## src/rtl/multicycle_serial_adder_pkg.sv

```systemverilog
// Shared definitions for the multi-cycle serial adder/subtractor:
// FSM state encodings and default operand/chunk widths.
package multicycle_serial_adder_pkg;

   typedef enum logic {
      IDLE = 1'b0,
      RUN  = 1'b1
   } state_e;

   localparam int DEF_WIDTH = 16;
   localparam int DEF_CHUNK = 4;

endpackage

```

## src/rtl/multicycle_serial_adder_chunk_adder.sv

```systemverilog
// Combinational ripple of CHUNK full-adder cells. Exposes the carry into the
// top cell so the caller can form signed overflow on the final chunk.
module chunk_adder #(
   parameter int CHUNK = 4
) (
   input  logic [CHUNK-1:0] a,
   input  logic [CHUNK-1:0] b,
   input  logic             ci,
   output logic [CHUNK-1:0] s,
   output logic             co,
   output logic             c_top
);

   logic [CHUNK:0] c;

   always_comb begin
      c    = '0;
      s    = '0;
      c[0] = ci;
      for (int i = 0; i < CHUNK; i++) begin
         s[i]   = a[i] ^ b[i] ^ c[i];
         c[i+1] = (a[i] & b[i]) | (c[i] & (a[i] ^ b[i]));
      end
   end

   assign co    = c[CHUNK];
   assign c_top = c[CHUNK-1];

endmodule

```

## src/rtl/multicycle_serial_adder.sv

```systemverilog
// Multi-cycle adder/subtractor: processes CHUNK bits per clock, LSB chunk first,
// carrying between chunks in a register. start/busy/done handshake.
module multicycle_serial_adder
   import multicycle_serial_adder_pkg::*;
#(
   parameter int WIDTH = DEF_WIDTH,
   parameter int CHUNK = DEF_CHUNK
) (
   input  logic             clk,
   input  logic             rst_n,
   input  logic             start,
   input  logic             sub,
   input  logic [WIDTH-1:0] a,
   input  logic [WIDTH-1:0] b,
   input  logic             cin,
   output logic             busy,
   output logic             done,
   output logic [WIDTH-1:0] sum,
   output logic             cout,
   output logic             ovf
);

   localparam int NCHUNK = WIDTH / CHUNK;
   localparam int CNT_W  = (NCHUNK > 1) ? $clog2(NCHUNK) : 1;
   localparam logic [CNT_W-1:0] LAST = CNT_W'(NCHUNK - 1);

   state_e             state_q;
   logic [WIDTH-1:0]   a_q, b_q, acc_q;
   logic [WIDTH-1:0]   a_d, b_d, acc_d;
   logic [CNT_W-1:0]   cnt_q;
   logic               carry_q;
   logic               busy_q, done_q, cout_q, ovf_q;
   logic [WIDTH-1:0]   sum_q;
   logic [CHUNK-1:0]   ch_s;
   logic               ch_co, ch_ctop;

   chunk_adder #(.CHUNK(CHUNK)) u_chunk (
      .a     (a_q[CHUNK-1:0]),
      .b     (b_q[CHUNK-1:0]),
      .ci    (carry_q),
      .s     (ch_s),
      .co    (ch_co),
      .c_top (ch_ctop)
   );

   // Operands shift down one chunk per cycle; result bits enter at the top so
   // after NCHUNK cycles the accumulator holds the full result in place.
   always_comb begin
      a_d   = a_q >> CHUNK;
      b_d   = b_q >> CHUNK;
      acc_d = (acc_q >> CHUNK) | (WIDTH'(ch_s) << (WIDTH - CHUNK));
   end

   always_ff @(posedge clk or negedge rst_n) begin
      if (!rst_n) begin
         state_q <= IDLE;
         a_q     <= '0;
         b_q     <= '0;
         acc_q   <= '0;
         cnt_q   <= '0;
         carry_q <= 1'b0;
         busy_q  <= 1'b0;
         done_q  <= 1'b0;
         sum_q   <= '0;
         cout_q  <= 1'b0;
         ovf_q   <= 1'b0;
      end else begin
         done_q <= 1'b0;
         case (state_q)
            IDLE: begin
               if (start) begin
                  a_q     <= a;
                  b_q     <= sub ? ~b : b;
                  carry_q <= sub ? 1'b1 : cin;
                  cnt_q   <= '0;
                  busy_q  <= 1'b1;
                  state_q <= RUN;
               end
            end
            RUN: begin
               a_q     <= a_d;
               b_q     <= b_d;
               acc_q   <= acc_d;
               carry_q <= ch_co;
               cnt_q   <= cnt_q + 1'b1;
               if (cnt_q == LAST) begin
                  cnt_q   <= '0;
                  state_q <= IDLE;
                  busy_q  <= 1'b0;
                  done_q  <= 1'b1;
                  sum_q   <= acc_d;
                  cout_q  <= ch_co;
                  ovf_q   <= ch_co ^ ch_ctop;
               end
            end
            default: state_q <= IDLE;
         endcase
      end
   end

   assign busy = busy_q;
   assign done = done_q;
   assign sum  = sum_q;
   assign cout = cout_q;
   assign ovf  = ovf_q;

endmodule

```

## config.mk

```make
export PLATFORM = ihp-sg13g2
export DESIGN_NAME = multicycle_serial_adder
export DESIGN_NICKNAME = d
export VERILOG_FILES = /design/src/rtl/multicycle_serial_adder_pkg.sv /design/src/rtl/multicycle_serial_adder_chunk_adder.sv /design/src/rtl/multicycle_serial_adder.sv
export SDC_FILE = /design/constraint.sdc
export NUM_CORES = 1
export LEC_CHECK = 0
export ABC_AREA = 1
export BUFFER_PORTS_ARGS = -buffer_cell sg13g2_buf_4
export CAP_MARGIN = 0
export CORE_MARGIN = 35
export CORE_UTILIZATION = 49
export DETAILED_ROUTE_END_ITERATION = 8
export GPL_ROUTABILITY_DRIVEN = 0
export PLACE_DENSITY_LB_ADDON = 0.08
export REMOVE_ABC_BUFFERS = 1
export SLEW_MARGIN = 25
export SYNTH_ARGS = -nofsm -noshare
export SYNTH_HDL_FRONTEND = slang
export SYNTH_SLANG_ARGS = --single-unit
```

## constraint.sdc

```tcl
create_clock -name clk -period 1.3 [get_ports clk]
set_clock_uncertainty 0.1 [all_clocks]
set_input_delay 0.065 -clock clk [delete_from_list [all_inputs] [get_ports clk]]
set_output_delay 0.065 -clock clk [all_outputs]
set_load 0.01 [all_outputs]
```

==> summary.txt <==
============================================================================
Routed Metal3 length                                                 4704 um
Peak clock frequency supported by timing                          0.9096 GHz
Max-fanout violation count                                                 1
Leakage dissipation                                                 263.2 nW
Critical path required time                                          1.41 ns
Switching share of power                                              23.17%
Layout Nets                                                              476
Final setup violation count                                                0
Hold-fix buffer count after cts                                           38
Metal2 routed wirelength after detailed routing                      5548 um
Total overflow reported by the global router                               0
Setup repair after global routing missed its margin                       no
Non-filler cells, final                                                  449
Clk sink count                                                            68
Max transition margin                                                 90.86%
Critical path launch point type                                         flop
Placed wire-length estimate after detailed placement                 7890 um
Layout overhead on the synthesized area                               37.76%
Horiz. Die Dim                                                      175.5 um
Worst hold slack across all endpoints                             0.04671 ns
Total of max-cap violations                                                0
Number of buffers inserted by port buffering                              56
Worst slack after detailed placement                               0.1827 ns
Worst Setup Path Type                                             reg -> reg
Tcrit/Tclk final                                                      84.57%
Number of antenna cells inserted                                           0
Top cell type's share of synthesized area                             61.14%
Antenna-violating nets left                                                0
Final standard cell utilization of the core                           69.96%
Routed WL                                                          10,350 um
Longest Clk Path Bufs                                                      2
Initial Utilization                                                   50.79%
Synthesized instance count                                               304
Clock transition at the registers of the reported paths              0.03 ns
Initial antenna violation count                                            0
Int Pwr                                                           0.005878 W
Largest fanout on the critical path                                        8
Vias/cell                                                              5.412
Top area cells in the synthesized netlist                       dfrbpq_1 61%, nand2_1 9.5%, xnor2_1 5.1%
Placed inst area                                                0.006428 sq mm
Number of gates resized after CTS                                          0
Placement row count                                                       27
Max rail drop VDD                                                  0.01838 V
Post-detailed-route wirelength per cell                             23.06 um
Via count of the first global-routing pass                             2,590
Floorplan die height                                                175.5 um
Final worst setup slack                                            0.2006 ns
Post-route cell area                                            0.007506 sq mm
Violated checks                                                 fanout limit
Clock Latency Late Sink                                              0.33 ns
Path category of the worst min-delay check                         in -> reg
Cell at the root of the clock tree                                     buf_4
Cts bufs inserted                                                         17
Crit path capture type                                                  flop
Buffer count from post-CTS setup fixing                                    0
Count of final max-slew check failures                                     0
Data arrival at the endpoint of the critical path                    1.21 ns
Number of well-tap cells placed                                            0
Routed Metal4 length                                                  100 um
Total I/O pin count                                                       57
H-Tree Depth                                                               4
Fillers                                                                  495
Count of TritonRoute iterations in the first routing pass                  4
Placeable core region                                           0.01073 sq mm
Synthesis Warnings                                                         1
Power per standard cell area                                    1019 mW/mm^2
Average cell area after synthesis                                17.92 sq um
Switching Power                                                   0.001773 W
Sequential share of power                                              56.4%
Most used cells in the layout excluding fill and tap cells      71 x nand2_1, 68 x dfrbpq_1, 58 x buf_4
Die Outline Area                                                0.03078 sq mm
TritonCTS clock tree                                                   built
Transition time at the pin with the least slew margin              0.2291 ns
DRC errors left                                                            0
Largest net degree at the start of global routing                         17
Share of post-route cells with drive strength above 1                 19.82%
Combined area of all synthesized cells                          0.005449 sq mm
Logic pwr share                                                        23.4%
Number of vias after detailed routing                                  2,430
Number of distinct library cells after synthesis                          20
Part of the total power dissipated in the clock network                20.2%
Global-route wire length before repair                             16,430 um
Register bit total from synthesis                                         68
1st-iter DRT viols                                                       118
Number of hold-slack violations in the final timing report                 0
Overall track demand over capacity in global routing                  4.720%
Inst Count DP                                                            382
Largest area contributor in the netlist                             dfrbpq_1
Result of the run                                               complete, but fails checks
Fin crit period                                                     1.099 ns
Most common library cell in the layout ignoring fill and taps        nand2_1
Proportion of synthesized chip area in sequential cells               61.14%
============================================================================
cell families (layout without fill, tap and decap cells):
family | count (synthesis) | after routing | share of synthesized area [%]
buffers and inverters | 36 | 181 | 4.929
multiplexers | 4 | 4 | 1.332
flip-flops | 68 | 68 | 61.14
AND/OR/NAND/NOR | 116 | 116 | 16.68
AO/OA/AOI/OAI | 59 | 59 | 10.31
XOR/XNOR | 21 | 21 | 5.595
area by class of cell:
class                           count  area [sq um]  area share (%)
Clock buffer                       17         391.9           5.221
Clock inverter                     12         65.32          0.8702
Inverter                           19         108.9           1.450
Multi-Input combinational cell    200          1849           24.63
Sequential cell                    68          3331           44.38
Timing Repair Buffer              133          1760           23.45
sequential cells by signal, indices dropped and copies added (netlist names):
name and flops:
a_q 16, cout 1, carry_q 1, sum 16, busy 1, ovf 1, cnt_q 2, acc_q 12
done 1, state_q 1, b_q 16
cell usage after synthesis:
cell type  number
a21o_1          1
or2_1           1
nand2_1        71
a21oi_1        15
nor2_2          3
inv_1          16
o21ai_1        30
buf_1           5
buf_2          11
buf_8           1
a22oi_1        13
xnor2_1        19
nor2_1         16
nand2_2         5
xor2_1          2
nand3_1        19
dfrbpq_1       68
inv_2           3
mux2_1          4
nor2b_1         1
metrics by stage:
stage / power [W] / TNS (ns)
after CTS: 0.007740 / 0
after global routing: 0.008074 / 0
after floorplan: 0.005208 / -11.09
final: 0.007651 / 0
after detailed placement: 0.006106 / 0
after global placement: 0.006058 / 0
critical path, cell delays in order, from the launching register on:
cell	delay, ns
dfrbpq_1	0.25
buf_1	0.14
buf_1	0.17
buf_1	0.18
nor2_1	0.07
a21oi_1	0.06
final timing paths:
path	startpoint	endpoint	slack, ns	cells past startpoint
worst max-delay path	state_q	acc_q[12]	0.20	5
worst min-delay path	sub	b_q[12]	0.05	4
worst max register to register	state_q	acc_q[12]	0.20	5
worst min register to register	acc_q[8]	acc_q[4]	0.19	2
max in group asynchronous	rst_n	acc_q[13]	0.52	4
min in group asynchronous	rst_n	a_q[13]	0.21	2
power groups by stage:
stage	Combinational, W	Clock, W	Sequential, W
after floorplan	0.000823	0	0.00438
after global placement	0.00172	0	0.00434
after detailed placement	0.00175	0	0.00435
after CTS	0.00184	0.00158	0.00433
after global routing	0.00202	0.00166	0.00439
final	0.00179	0.00154	0.00432
metal layers:
layer / global-route usage, % / up-vias / share of wire, %
Metal4: 0 / 0 / 0.97
Metal1: - / 1331 / -
Metal2: 11.69 / 1083 / 54
Metal3: 7.603 / 16 / 45
Metal5: 0 / - / 0
Power figures use the tool's default switching activity.
